File: src/rtl/piso_sched_pkg.sv
// piso_sched_pkg: shared state encoding and widths for the two-requester PISO scheduler
package piso_sched_pkg;
  typedef enum logic [1:0] {IDLE, SHIFT, PAR, GAP} sched_state_e;
  localparam int NBITS = 8;
  localparam int CNT_W = 3;
endpackage

File: src/rtl/piso_sched_2req_sreg.sv
// piso_sreg_8b: 8-bit parallel-in/serial-out shift register, load beats shift, MSB out
module piso_sreg_8b
  import piso_sched_pkg::*;
(
  input  logic             clk,
  input  logic             reset,
  input  logic             en,
  input  logic             ld,
  input  logic [NBITS-1:0] pin,
  output logic             sout
);
  logic [NBITS-1:0] sr_q;
  always_ff @(posedge clk)
    if (reset) sr_q <= '0;
    else if (ld) sr_q <= pin;
    else if (en) sr_q <= {sr_q[NBITS-2:0], 1'b0};
  assign sout = sr_q[NBITS-1];
endmodule

File: src/rtl/piso_sched_2req.sv
// piso_sched_2req: round-robin two-requester scheduler streaming bytes MSB-first over one serial link
// Optional even-parity trailer bit enabled by defining PISO_SCHED_PARITY_EN.
module piso_sched_2req #(
  parameter int GAP = 0
) (
  input  logic                          clk,
  input  logic                          reset,
  input  logic                          req0_val,
  output logic                          req0_rdy,
  input  logic [piso_sched_pkg::NBITS-1:0] req0_data,
  input  logic                          req1_val,
  output logic                          req1_rdy,
  input  logic [piso_sched_pkg::NBITS-1:0] req1_data,
  output logic                          sout,
  output logic                          sout_val,
  output logic                          sout_src,
  output logic                          busy
);
  import piso_sched_pkg::*;
  sched_state_e     state_q, post_s;
  logic [CNT_W-1:0] cnt_q;
  logic [3:0]       gcnt_q;
  logic             ptr_q, src_q, gnt, fire, idle, msb;
  logic [NBITS-1:0] pin;
`ifdef PISO_SCHED_PARITY_EN
  logic             par_q;
`endif
  always_comb begin
    idle     = state_q == IDLE;
    gnt      = req1_val & (~req0_val | ptr_q);
    req0_rdy = idle & ~reset & req0_val & ~gnt;
    req1_rdy = idle & ~reset & gnt;
    fire     = req0_rdy | req1_rdy;
    pin      = gnt ? req1_data : req0_data;
    post_s   = IDLE;
    if (GAP > 0) post_s = piso_sched_pkg::GAP;
  end
  piso_sreg_8b u_sreg (
    .clk  (clk),
    .reset(reset),
    .en   (state_q == SHIFT),
    .ld   (fire),
    .pin  (pin),
    .sout (msb)
  );
  always_ff @(posedge clk)
    if (reset) begin
      state_q <= IDLE;
      cnt_q   <= '0;
      gcnt_q  <= '0;
      ptr_q   <= 1'b0;
      src_q   <= 1'b0;
`ifdef PISO_SCHED_PARITY_EN
      par_q   <= 1'b0;
`endif
    end else begin
      case (state_q)
        IDLE: if (fire) begin
          state_q <= SHIFT;
          cnt_q   <= '0;
          ptr_q   <= ~gnt;
          src_q   <= gnt;
`ifdef PISO_SCHED_PARITY_EN
          par_q   <= ^pin;
`endif
        end
        SHIFT: begin
          cnt_q <= cnt_q + 1'b1;
`ifdef PISO_SCHED_PARITY_EN
          if (cnt_q == CNT_W'(NBITS - 1)) state_q <= PAR;
`else
          if (cnt_q == CNT_W'(NBITS - 1)) state_q <= post_s;
`endif
        end
`ifdef PISO_SCHED_PARITY_EN
        PAR: state_q <= post_s;
`endif
        default: begin
          gcnt_q <= gcnt_q + 1'b1;
          if (gcnt_q == 4'(GAP - 1)) begin
            gcnt_q  <= '0;
            state_q <= IDLE;
          end
        end
      endcase
    end
  assign sout_val = (state_q == SHIFT) | (state_q == PAR);
`ifdef PISO_SCHED_PARITY_EN
  assign sout     = (state_q == PAR) ? par_q : ((state_q == SHIFT) & msb);
`else
  assign sout     = (state_q == SHIFT) & msb;
`endif
  assign sout_src = src_q;
  assign busy     = ~idle;
endmodule

File: config.mk
export PLATFORM = asap7
export DESIGN_NAME = piso_sched_2req
export DESIGN_NICKNAME = d
export VERILOG_FILES = /design/src/rtl/piso_sched_pkg.sv /design/src/rtl/piso_sched_2req_sreg.sv /design/src/rtl/piso_sched_2req.sv
export SDC_FILE = /design/constraint.sdc
export NUM_CORES = 1
export LEC_CHECK = 0
export BUFFER_PORTS_ARGS = -buffer_cell BUFx2_ASAP7_75t_R
export CORE_MARGIN = 1.5
export CORE_UTILIZATION = 47
export CORNER = TC
export DETAILED_ROUTE_END_ITERATION = 12
export PLACE_DENSITY = 0.74
export SYNTH_ARGS = -nofsm -noshare
export SYNTH_HDL_FRONTEND = slang
export SYNTH_HIERARCHICAL = 1
export SYNTH_MINIMUM_KEEP_SIZE = 0
export SYNTH_SLANG_ARGS = --single-unit
File: constraint.sdc
# times in ps, capacitances in fF
create_clock -name clk -period 220 [get_ports clk]
set_clock_uncertainty 20 [all_clocks]
set_input_delay 55 -clock clk [delete_from_list [all_inputs] [get_ports clk]]
set_output_delay 55 -clock clk [all_outputs]
set_load 1 [all_outputs]
## Word level (Yosys, flattened, before mapping)

Index checks and enable logic that the tools add are counted.

- Add/subtract/negate cells: 2
- Equal/unequal tests: 6
- Multiplexer cells: 10
- Bitwise gates (word level): 13
- Reductions and logical operators: 8

Operator list:

| operator | number |
|---|---|
| 8-bit two-way mux | 3 |
| 1-bit AND | 6 |
| 2-bit two-way mux | 3 |
| 3-bit case mux with 2 select lines | 1 |
| 4-bit by 1-bit adder with 4-bit output, second input constant | 1 |
| 4-bit == test, second input constant | 1 |
| 4-bit two-way mux | 1 |
| 2-bit inequality test, second input constant | 2 |
| 1-bit inverter | 4 |
| 2-bit case mux with 2 select lines | 1 |
| 2-bit AND reduction | 2 |
| 2-bit nonzero test | 2 |
| 3-bit by 1-bit adder with 3-bit output, second input constant | 1 |
| 3-bit == test, second input constant | 1 |
| 3-bit two-way mux | 1 |
| 1-bit bitwise OR | 3 |
| 3-bit AND reduction | 1 |
| 3-bit nonzero test | 1 |
| 2-bit by 1-bit == test with 1-bit output, second input constant | 1 |
| 2-bit == test, second input constant | 1 |
| 2-bit zero test | 1 |
| 2-bit OR reduction | 1 |

- Register bits: 19
- Output and inout bits: 6
- Logic and storage cells: 45

## Logic depth before layout (Yosys ltp)

Gate-level depths: netlist (run 1).

- Word-level depth: 8
- Mapped depth: 7
- Gate-level depth less buffers: 5

## By module

The synthesis (run 1) kept the hierarchy.

Modules (own cells, without submodules):

| module | times used | cells an instance | area an instance (um^2) |
|---|---|---|---|
| piso_sched_2req | 1 | 57 | 6.765 |
| piso_sreg_8b | 1 | 46 | 6.109 |

## Least setup slack after synthesis (run 1)

No wires, ideal clock.

- Path kind: register to register
- Start: register state_q[0]
- End: register u_sreg.sr_q[4]
- Arrival time: 207.7 ps
- Path slack: -28.0 ps
- Stages on the path, launching flop included: 7
- Path buffers: 2
- Clock period less this slack: 248.0 ps
- Cell sequence: DFFHQNx1 > BUFx4f > OA211x2 > BUFx6f > OR2x6 > INVx4 > AO32x2

- Longest elaborated chain between the ends: 6
- Elaborated cells on any way between the ends: 9
- Classes of those cells: 1 x eq/ne; 1 x mux; 5 x bitwise; 2 x reduce/logical

RTL lines:

| element | RTL line | RTL |
|---|---|---|
| start, declared | piso_sched_2req.sv:20 | `sched_state_e state_q, post_s;` |
| start signal, assigned | piso_sched_2req.sv:72 | `if (cnt_q == CNT_W'(NBITS - 1)) state_q <= post_s;` |
| 2-bit zero test (*) | piso_sched_2req.sv:29 | `idle = state_q == IDLE;` |
| 1-bit AND (*) | piso_sched_2req.sv:31, piso_sched_2req.sv:32 |  |
| 1-bit AND (2 in series) | piso_sched_2req.sv:31 | `req0_rdy = idle & ~reset & req0_val & ~gnt;` |
| 1-bit bitwise OR (*) | piso_sched_2req.sv:33 | `fire = req0_rdy \| req1_rdy;` |
| via fire | piso_sched_2req.sv:23 | `logic ptr_q, src_q, gnt, fire, idle, msb;` |
| 8-bit two-way mux / 2-bit nonzero test (equally long branches) | -- |  |
| end signal, assigned | piso_sched_2req_sreg.sv:15 | `else if (ld) sr_q <= pin;` |
| end signal, assigned | piso_sched_2req_sreg.sv:16 | `else if (en) sr_q <= {sr_q[NBITS-2:0], 1'b0};` |
| end, declared | piso_sched_2req_sreg.sv:12 | `logic [NBITS-1:0] sr_q;` |

Mark *: on every way through the listed nets, which the timed path passes. The rest lies on a longest branch.
A chain may end at the register's enable or synchronous reset.

## Final worst setup path (run 1)

- Start: register ptr_q
- End: output port req1_rdy

- Longest elaborated chain between the ends: 3

RTL lines:

| element | RTL line | RTL |
|---|---|---|
| start, declared | piso_sched_2req.sv:23 |  |
| start signal, assigned | piso_sched_2req.sv:61 | `ptr_q <= ~gnt;` |
| 1-bit bitwise OR | piso_sched_2req.sv:30 | `gnt = req1_val & (~req0_val \| ptr_q);` |
| 1-bit AND | piso_sched_2req.sv:30 |  |
| 1-bit AND | piso_sched_2req.sv:32 | `req1_rdy = idle & ~reset & gnt;` |
| end, declared | piso_sched_2req.sv:12 | `output logic req1_rdy,` |

Every way passes these cells.

==> results.md, run 1 <==
- Status: finished, violations left
- Failing checks: setup timing
- HPWL Detailed: about 210 microns
- DRT Wirelength: 274 microns
- CTS Buf Count: 3
- Number of diodes: 0
- Final TNS setup: -436 ps
- Die Area: ~68 sq um
- Clk sinks: 14
- Yosys reg bits: 14
- CP max stage delay: 65 ps
- Synth Instances: between 100 and 150
- Starting density of the core: 0.511
- Fin worst setup slack: -52.2 ps
- Register share of total power: 0.468
- Critical Path Start Type: register
- Netlist cell types: 25
- Kind of end point of the critical path: output port
- Synth warnings: 33
- M3 wire len: roughly 120 microns
- Netlist Area Pre-Place: ~13 sq um
- Final global-route overflow total: 0
- GRT Total Usage: 0.0491
- Vias: 1049
- Hold Buf Count CTS: 0
- First DRT Iteration DRCs: 3
- Fillers: 164
- Detail-routed via count per cell: ~5.8
- Total power: between 0.15 and 0.2 mW
- Htree depth: 1
- Register Area: a little over 4 sq um
- Crit path buf inv count: 2
- WL/cell: 1.51 microns
- DR pass1 iterations: 2
- Sw Ratio: 0.293
- Post-layout net count: 168
- Unrepaired setup endpoints after global routing: yes
- NetSw: 0.0551 mW
- CTS Root Cell: BUFx2
- Min-delay worst type: in -> reg
- PwrDens: 10700 nW/um^2
- Port bufs: 25
- Max FO, Critical Path: 2
- Post-route cell area: between 15 and 20 sq um
- Clock Latency Late Sink: 42 ps
- Area of the multi-input gates: ~7.5 sq um
- Ys async rst share: 0
- Crit-path cells: NAND2x2 > BUFx6f > AND4x1 > BUFx3
- Commonest non-fill, non-tap cells in the layout: BUFx2 (23), BUFx3 (20), NAND2x1 (16)
- Post-synth top flop: DFFHQNx1
- Most common cell after layout, fill and taps aside: BUFx2
- Syn nets: approximately 120
- Fin. max-slew vios: 0
- Largest net degree at the start of global routing: 12
- Worst Tran Pin Value: about 65 ps
- # IOs: 26
- Ratio of cells with drive above 1 in the final layout: 0.541
- Internal Pwr Total: between 0.1 and 0.15 mW
- Core Footprint: roughly 25 sq um
- WP data arrival: about 200 ps
- Die Width: 8.23 microns
- Final hold viol count: 0
- Req. time, crit path: 145 ps
- Residual DRC count: 0
- CP delay by family, top: flip-flops
- Final setup violation count: 14
- First-pass GRT wire length: 436 microns
- Area Growth Syn to Fin: 37.0%
- DR WL M4: approximately 26 microns
- FP Rows: 18
- Clock buffer depth: 2
- Leakage: around 16 nW
- Area of placed instances: ~17 sq um
- Vias in the first global route: 1077
- Max_slew headroom: 0.796
- CTS tree: built
- Final period utilization: 1.24
- Syn_area_per_cell: between 0.1 and 0.15 sq um
- Clock transition at path regs: about 26 ps
- Maxcap violations: 0
- Wl on M2: 106 microns
- Post-route ant nets: 0
- Die Ht: slightly above 8 microns
- CP max-delay cell: DFFHQNx1
- Minimum clock period: around 270 ps
- Clock share of power: 0.203
- Gp weighted congestion: 0.480
- Crit Path Category: reg -> out
- Fmax: roughly 3.7 GHz
- Peak VDD IR: around 4600 uV
- Logic pwr share: 0.329
- Register area share after synthesis: 0.317
## metrics by stage
step,hold WS [ps],util,worst slack [ps],instances
detailed placement,47.4,0.661,-22.4,173
finish,20.4,0.700,-52.2,182
global placement,47.6,0.661,-21.6,173
global route,21.3,0.700,-59.8,182
CTS,19.5,0.679,-53.0,178
floorplan,29.7,-,-23.3,103
## timing repair
item,4_1_cts,5_1_grt
resized for setup,4,7
setup buffers,2,3
endpoints found under the setup margin,11,13
hold endpoints to repair,0,0
pin swaps,4,2
cloned,0,1
## worst paths after layout
path	start	end	slack [ps]	cells past startpoint
max	ptr_q	req1_rdy	-52	4
min	reset	state_q[0]	20	3
max reg2reg	ptr_q	u_sreg/sr_q[3]	-41	8
min reg2reg	u_sreg/sr_q[0]	u_sreg/sr_q[0]	48	2
## sequential cells by signal, summed over array words and instances, names as in the netlist
signal / flops
u_sreg/sr_q: 8
cnt_q: 3
ptr_q: 1
sout_src: 1
state_q: 1
## cell type report
class | count | area share
well taps | 36 | 0.0595
flip-flops and latches | 14 | 0.231
inverters | 7 | 0.0231
repair buffers | 48 | 0.248
clock buffers | 3 | 0.0124
multi-input cells | 74 | 0.426
## synthesized netlist by cell type, types with 2 or more instances
master,instances,area (sq um)
NAND2x1,17,1.49
DFFHQNx1,14,4.08
AND3x1,11,0.962
AND2x2,8,0.700
AO21x1,7,0.612
AO32x2,7,0.919
AOI21x1,6,0.700
BUFx6f,4,0.583
INVx1,4,0.175
OA21x2,4,0.408
OR3x1,3,0.262
OR4x1,3,0.306
BUFx2,2,0.146
INVx4,2,0.175
## routing by layer
layer | up-vias | GRT usage | part of all wire
M7 | - | 0 | 0
M6 | 0 | 0 | 0
M5 | 0 | 0.0332 | 0.066
M4 | 14 | 0.0163 | 0.095
M3 | 52 | 0.0938 | 0.45
M2 | 535 | 0.0980 | 0.39
M1 | 448 | - | -
## power by group through the flow
stage / Clock (mW) / Combinational, mW / Sequential [mW]
after global routing: 0.0411 / 0.0648 / 0.0883
after global placement: 0 / 0.0555 / 0.0908
after floorplan: 0 / 0.0399 / 0.0899
after detailed placement: 0 / 0.0560 / 0.0910
final: 0.0381 / 0.0619 / 0.0879
after CTS: 0.0389 / 0.0578 / 0.0879
## worst min-delay path: cells and delay by family
kind,cells,cell delay [ps]
buffers and inverters,2,27
and+or+nand+nor,1,17
## cell families (layout without fill, tap and decap cells)
logic type / after synthesis / after routing / share of synthesized area
AO/OA/AOI/OAI: 27 / 27 / 0.236
flip-flops: 14 / 14 / 0.317
AND/OR/NAND/NOR: 47 / 47 / 0.343
buffers and inverters: 15 / 58 / 0.104
(Power assumes the default switching activity.)
==> inputs of run 2 (changes only) <==
--- a/config.mk
+++ b/config.mk
@@ -6,7 +6,7 @@
 export NUM_CORES = 1
 export LEC_CHECK = 0
 export BUFFER_PORTS_ARGS = -buffer_cell BUFx2_ASAP7_75t_R
-export CORE_MARGIN = 1.5
+export CORE_MARGIN = 1
 export CORE_UTILIZATION = 47
 export CORNER = TC
 export DETAILED_ROUTE_END_ITERATION = 12
==> run 2 against run 1 <==
Effect of this change: the flow still finishes with violations (setup timing); first-iteration DRC count grew to 8.7 times the previous value; clock-buffer cell count grew 1; global-route usage grew 1.9 points; highest routed layer unchanged; die area shrank 23%; cell count grew 3.8%; setup slack gained 5.6 ps; critical path depth is the same.
==> results.md, run 2 (synthesis gave the netlist of run 1 again) <==
- Crit-path cells: NAND2x2 > NAND2x2 > AND4x2 > BUFx3
- DR pass1 iterations: 2 (unchanged)
- Port bufs: 25 (unchanged)
- DRT Wirelength: 281 microns (+2.6%)
- CTS tree: built
- Status: finished, violations left
- First-pass GRT wire length: 454 microns (+4.1%)
- GRT Total Usage: 0.0686 (+0.0194)
- Vias: 1109 (+5.7%)
- Final global-route overflow total: 0 (unchanged)
- Die Ht: 7.23 microns (-12%)
- Number of diodes: 0 (unchanged)
- Vias in the first global route: 1056 (-1.9%)
- Req. time, crit path: 145 ps (about the same)
- Reg2Reg Launch Point: ptr_q
- Clock buffer depth: 2 (unchanged)
- R2R depth: 7 (-1)
- CP max stage delay: 67 ps (+2 ps)
- Critical Path Stages: 4 (unchanged)
- Final non-filler cell total: 189 (+3.8%)
- Starting density of the core: 0.484 (-0.0269)
- Final period utilization: 1.21 (-0.0253)
- Most flops, register: u_sreg/sr_q
- Unrepaired setup endpoints after global routing: yes
- Internal Pwr Total: 0.145 mW (+9.1%)
- WP data arrival: 192 ps (-6 ps)
- NetSw: 0.0593 mW (+7.5%)
- Failing checks: setup timing
- Crit-path most repeated cell: NAND2x2
- Most common cell after layout, fill and taps aside: BUFx2
- HPWL Detailed: 206 microns (about the same)
- Clock share of power: 0.235 (+0.032)
- Residual DRC count: 0 (unchanged)
- Fin worst setup slack: -46.7 ps (+5.56 ps)
- Final setup violation count: 13 (-1)
- Cells after DPL: 175 (+1.2%)
- Worst Setup SP: ptr_q
- Hold Startpoint: reset
- Die Area: 52.3 sq um (-23%)
- Critical Path Start Type: register
- Ratio of cells with drive above 1 in the final layout: 0.556 (+0.0152)
- Kind of end point of the critical path: output port
- Largest register FFs: 8 (unchanged)
- Total power: 0.204 mW (+8.6%)
- R2r setup slk: -33 ps (+8 ps)
- CP max-delay cell: DFFHQNx1
- Logic pwr share: 0.335 (+0.006)
- Minimum clock period: 267 ps (-5.56 ps)
- # IOs: 26 (unchanged)
- Reg2reg end: u_sreg/sr_q[1]
- Final TNS setup: -406 ps (+29.3 ps)
- Core Footprint: 26.6 sq um (+5.6%)
- Worst Tran Pin Value: 67.2 ps (+1.86 ps)
- Crit Path Category: reg -> out
- Crit path buf inv count: 1 (-1)
- Post-layout net count: 172 (+2.4%)
- CP delay by family, top: flip-flops
- Max FO, Critical Path: 3 (+1)
- Clock Latency Late Sink: 43 ps (about the same)
- Gp weighted congestion: 0.472 (-1.8%)
- Clock transition at path regs: 27 ps (+2 ps)
- Register share of total power: 0.429 (-0.039)
- WL/cell: 1.49 microns (-1.2%)
- FP Rows: 19 (+1)
- Htree depth: 1 (unchanged)
- CTS Buf Count: 3 (unchanged)
- Leakage: 17.3 nW (+11%)
- Sw Ratio: 0.290 (-0.00318)
- First DRT Iteration DRCs: 26 (+23)
- Clk sinks: 14 (unchanged)
- PwrDens: 10800 nW/um^2 (+1.8%)
- Max_slew headroom: 0.790 (-0.00580)
- Largest net degree at the start of global routing: 11 (-1)
- Peak VDD IR: 6070 uV (+31%)
- Maxcap violations: 0 (unchanged)
- Commonest non-fill, non-tap cells in the layout: BUFx2 (23), BUFx3 (18), NAND2x1 (16)
- Worst hold margin: 19.1 ps (-1.31 ps)
- Detail-routed via count per cell: 5.87 (+1.8%)
- Fin. max-slew vios: 0 (unchanged)
- Die Width: 7.23 microns (-12%)
- Min-delay worst type: in -> reg
- CTS Root Cell: BUFx2
- Crit path capture: req0_rdy
- Post-route ant nets: 0 (unchanged)
- Area Growth Syn to Fin: 46.2%
- Final hold viol count: 0 (unchanged)
- Fmax: 3.75 GHz (+2.1%)
- Largest registers: u_sreg/sr_q: 8 flops, cnt_q: 3 flops
run 2: through the flow:
| stage | instance area [sq um] | worst slack [ps] | utilization |
|---|---|---|---|
| 6_report | 18.8 | -46.7 | 0.708 |
| 5_1_grt | 18.8 | -53.9 | 0.708 |
| 4_1_cts | 18.2 | -50.2 | 0.685 |
| 3_5_place_dp | 16.7 | -24.9 | 0.626 |
| 3_3_place_gp | 16.7 | -22.9 | 0.626 |
| 2_1_floorplan | 13.0 | -23.3 | - |
run 2: worst min-delay path by stage:
stage                           to  slack, ps  cells past startpoint
floorplan                 cnt_q[0]         30                      1
global placement    u_sreg/sr_q[0]         48                      2
detailed placement  u_sreg/sr_q[0]         48                      2
CTS                     state_q[0]         18                      3
global route            state_q[0]         18                      3
finish                  state_q[0]         19                      3
run 2: cell type report:
class	instances	area [sq um]
multi-input cells	74	7.86
fillers	150	7.77
repair buffers	52	4.99
flip-flops and latches	14	4.08
well taps	38	1.11
inverters	7	0.452
clock buffers	4	0.335
run 2: metal layers:
layer / GRT usage / wire length, microns / vias up
M7: 0 / 0 / -
M6: 0 / 0 / 0
M5: 0.0282 / 12 / 0
M4: 0.0260 / 28 / 13
M3: 0.135 / 136 / 71
M2: 0.146 / 103 / 568
M1: - / - / 457
run 2: repair_timing:
action	in CTS	in global routing
pin swaps	12	17
hold buffers	0	0
setup buffers	6	4
cloned	0	2
setup endpoints to repair	12	17
resized for setup	18	11
run 2: worst register-to-register path: stages, from the launching register on:
cell and delay, ps:
DFFHQNx1 66, NAND2x2 25, BUFx3 24, BUFx4f 19, AND3x1 25, AO21x1 16, AND2x2 19, AO32x2 27
run 2: power groups by stage:
stage               Combinational (mW)  Clock (mW)  Sequential [mW]
global route                    0.0711      0.0509           0.0882
detailed placement              0.0552           0           0.0910
CTS                             0.0640      0.0482           0.0877
finish                          0.0685      0.0480           0.0877
floorplan                       0.0399           0           0.0899
global placement                0.0545           0           0.0909
==> inputs of run 3 (changes only) <==
--- a/config.mk
+++ b/config.mk
@@ -16,3 +16,4 @@
 export SYNTH_HIERARCHICAL = 1
 export SYNTH_MINIMUM_KEEP_SIZE = 0
 export SYNTH_SLANG_ARGS = --single-unit
+export TNS_END_PERCENT = 50
==> run 3 against run 2 <==
Effect of this change: the flow still finishes with violations (setup timing); utilization decreased by 2.2 points; clock-buffer cell count unchanged; global-route usage fell by 0.10 points; die area unchanged; critical endpoint unchanged.
==> results.md, run 3 (synthesis gave the netlist of run 1 again) <==
- Status: finished, violations left
- Failing checks: setup timing
- Maxcap violations: 0 (unchanged)
- Final setup violation count: 17 (+4)
- Final non-filler cell total: 186 (-1.6%)
- Worst Setup SP: ptr_q
- M3 wire len: 133 microns (-2.2%)
- Post-route ant nets: 0 (unchanged)
- Hold Startpoint: reset
- Gp weighted congestion: 0.487 (+3.3%)
- Clock Latency Late Sink: 43 ps (about the same)
- Die Area: 52.3 sq um (unchanged)
- DR pass1 iterations: 4 (+2)
- Ratio of cells with drive above 1 in the final layout: 0.541 (-0.0158)
- Register share of total power: 0.436 (+0.007)
- Htree depth: 1 (unchanged)
- DRT Wirelength: 263 microns (-6.4%)
- Detail-routed via count per cell: 5.75 (-2.1%)
- Reg2Reg Launch Point: ptr_q
- CTS Buf Count: 3 (unchanged)
- Most flops, register: u_sreg/sr_q
- Peak VDD IR: 5660 uV (-6.8%)
- Critical Path Start Type: register
- Fin worst setup slack: -48.6 ps (-1.91 ps)
- Worst Tran Pin Value: 63.9 ps (-3.24 ps)
- Max FO, Critical Path: 2 (-1)
- Final global-route overflow total: 0 (unchanged)
- Commonest non-fill, non-tap cells in the layout: BUFx2 (23), BUFx3 (18), NAND2x1 (17)
- Clock buffer depth: 2 (unchanged)
- Clk sinks: 14 (unchanged)
- CTS tree: built
- R2r setup slk: -21 ps (+12 ps)
- Clock share of power: 0.243 (+0.008)
- FP Rows: 19 (unchanged)
- Port bufs: 25 (unchanged)
- DR WL M4: 17 microns (-39%)
- Die Ht: 7.23 microns (unchanged)
- Req. time, crit path: 145 ps (about the same)
- PwrDens: 11000 nW/um^2 (+1.6%)
- Clock transition at path regs: 28 ps (about the same)
- Crit Path Category: reg -> out
- First DRT Iteration DRCs: 21 (-19%)
- Fmax: 3.72 GHz (-0.71%)
- Vias in the first global route: 1107 (+4.8%)
- Logic pwr share: 0.321 (-0.014)
- Fillers: 146 (-2.7%)
- Max_slew headroom: 0.800 (+0.0101)
- NetSw: 0.0580 mW (-2.1%)
- Final period utilization: 1.22 (+0.00867)
- Post-layout net count: 169 (-1.7%)
- R2R depth: 7 (unchanged)
- WP data arrival: 194 ps (+2 ps)
- Hold path depth: 3 (unchanged)
- Number of diodes: 0 (unchanged)
- Reg2reg end: u_sreg/sr_q[4]
- First-pass GRT wire length: 452 microns (-0.44%)
- Largest register FFs: 8 (unchanged)
- Most common cell after layout, fill and taps aside: BUFx2
- Hold Buf Count CTS: 0 (unchanged)
- Starting density of the core: 0.484 (unchanged)
- # IOs: 26 (unchanged)
- Largest net degree at the start of global routing: 10 (-1)
- Residual DRC count: 0 (unchanged)
- Final hold viol count: 0 (unchanged)
- Minimum clock period: 269 ps (+1.91 ps)
- Die Width: 7.23 microns (unchanged)
- Area of the multi-input gates: 7.51 sq um (-4.5%)
- Area of placed instances: 16.7 sq um (+0.17%)
- Kind of end point of the critical path: output port
- Post-route cell area: 18.2 sq um (-3.2%)
- Internal Pwr Total: 0.143 mW (-1.4%)
- Wl on M2: 93 microns (-9.7%)
- Leakage: 16.4 nW (-4.8%)
- Largest registers: u_sreg/sr_q: 8 flops, cnt_q: 3 flops
- Cells after DPL: 176 (+0.57%)
- Fin. max-slew vios: 0 (unchanged)
- GRT Total Usage: 0.0675 (-0.00101)
- Pre-CTS WS: -21.1 ps (+3.76 ps)
- Sw Ratio: 0.289 (-0.00153)
- Area Growth Syn to Fin: 41.6%
- Core Footprint: 26.6 sq um (unchanged)
- Vias: 1069 (-3.6%)
- Hold endpoint: state_q[0]
- WL/cell: 1.41 microns (-4.9%)
- Min-delay worst type: in -> reg
- HPWL Detailed: 198 microns (-4.2%)
- Unrepaired setup endpoints after global routing: yes
- CTS Root Cell: BUFx2
- Register Area: 4.08 sq um (unchanged)
run 3: cell type report:
cell class | count | share of cell area
multi-input cells | 74 | 0.412
repair buffers | 49 | 0.261
flip-flops and latches | 14 | 0.224
well taps | 38 | 0.0608
inverters | 7 | 0.0240
clock buffers | 4 | 0.0184
run 3: through the flow:
| step | utilization | setup TNS [ps] | total power [mW] | hold slack, ps |
|---|---|---|---|---|
| after CTS | 0.673 | -292 | 0.199 | 18.1 |
| final | 0.685 | -335 | 0.201 | 19.7 |
| after global routing | 0.685 | -437 | 0.207 | 17.6 |
| after floorplan | - | -174 | 0.130 | 29.7 |
| after detailed placement | 0.627 | -193 | 0.146 | 48.3 |
| after global placement | 0.627 | -182 | 0.146 | 47.7 |
run 3: worst max-delay path by stage:
stage,end,depth (start not counted)
final,req0_rdy,4
after global routing,req1_rdy,4
after CTS,req0_rdy,4
after detailed placement,u_sreg/sr_q[4],7
after global placement,u_sreg/sr_q[7],7
after floorplan,u_sreg/sr_q[2],6
run 3: routing by layer:
layer,vias up,global-route usage,part of all wire
M7,-,0,0
M5,0,0.0382,0.068
M6,0,0,0
M2,548,0.140,0.35
M3,52,0.136,0.51
M1,451,-,-
M4,18,0.0162,0.065
run 3: worst max-delay path, cell delays in order (launching register included):
cell and delay (ps):
DFFHQNx1 66, NAND2x2 15, NAND2x1 16, AND4x2 35, BUFx3 18
run 3: power by group through the flow:
| stage | Sequential, mW | Clock, mW | Combinational (mW) |
|---|---|---|---|
| after CTS | 0.0877 | 0.0489 | 0.0622 |
| after floorplan | 0.0899 | 0 | 0.0396 |
| after global routing | 0.0881 | 0.0512 | 0.0676 |
| after detailed placement | 0.0910 | 0 | 0.0553 |
| after global placement | 0.0909 | 0 | 0.0549 |
| final | 0.0876 | 0.0488 | 0.0646 |
run 3: timing repair:
item,CTS,global route
pin swaps,5,2
setup endpoints to repair,11,17
resized for setup,15,4
setup buffers,5,1
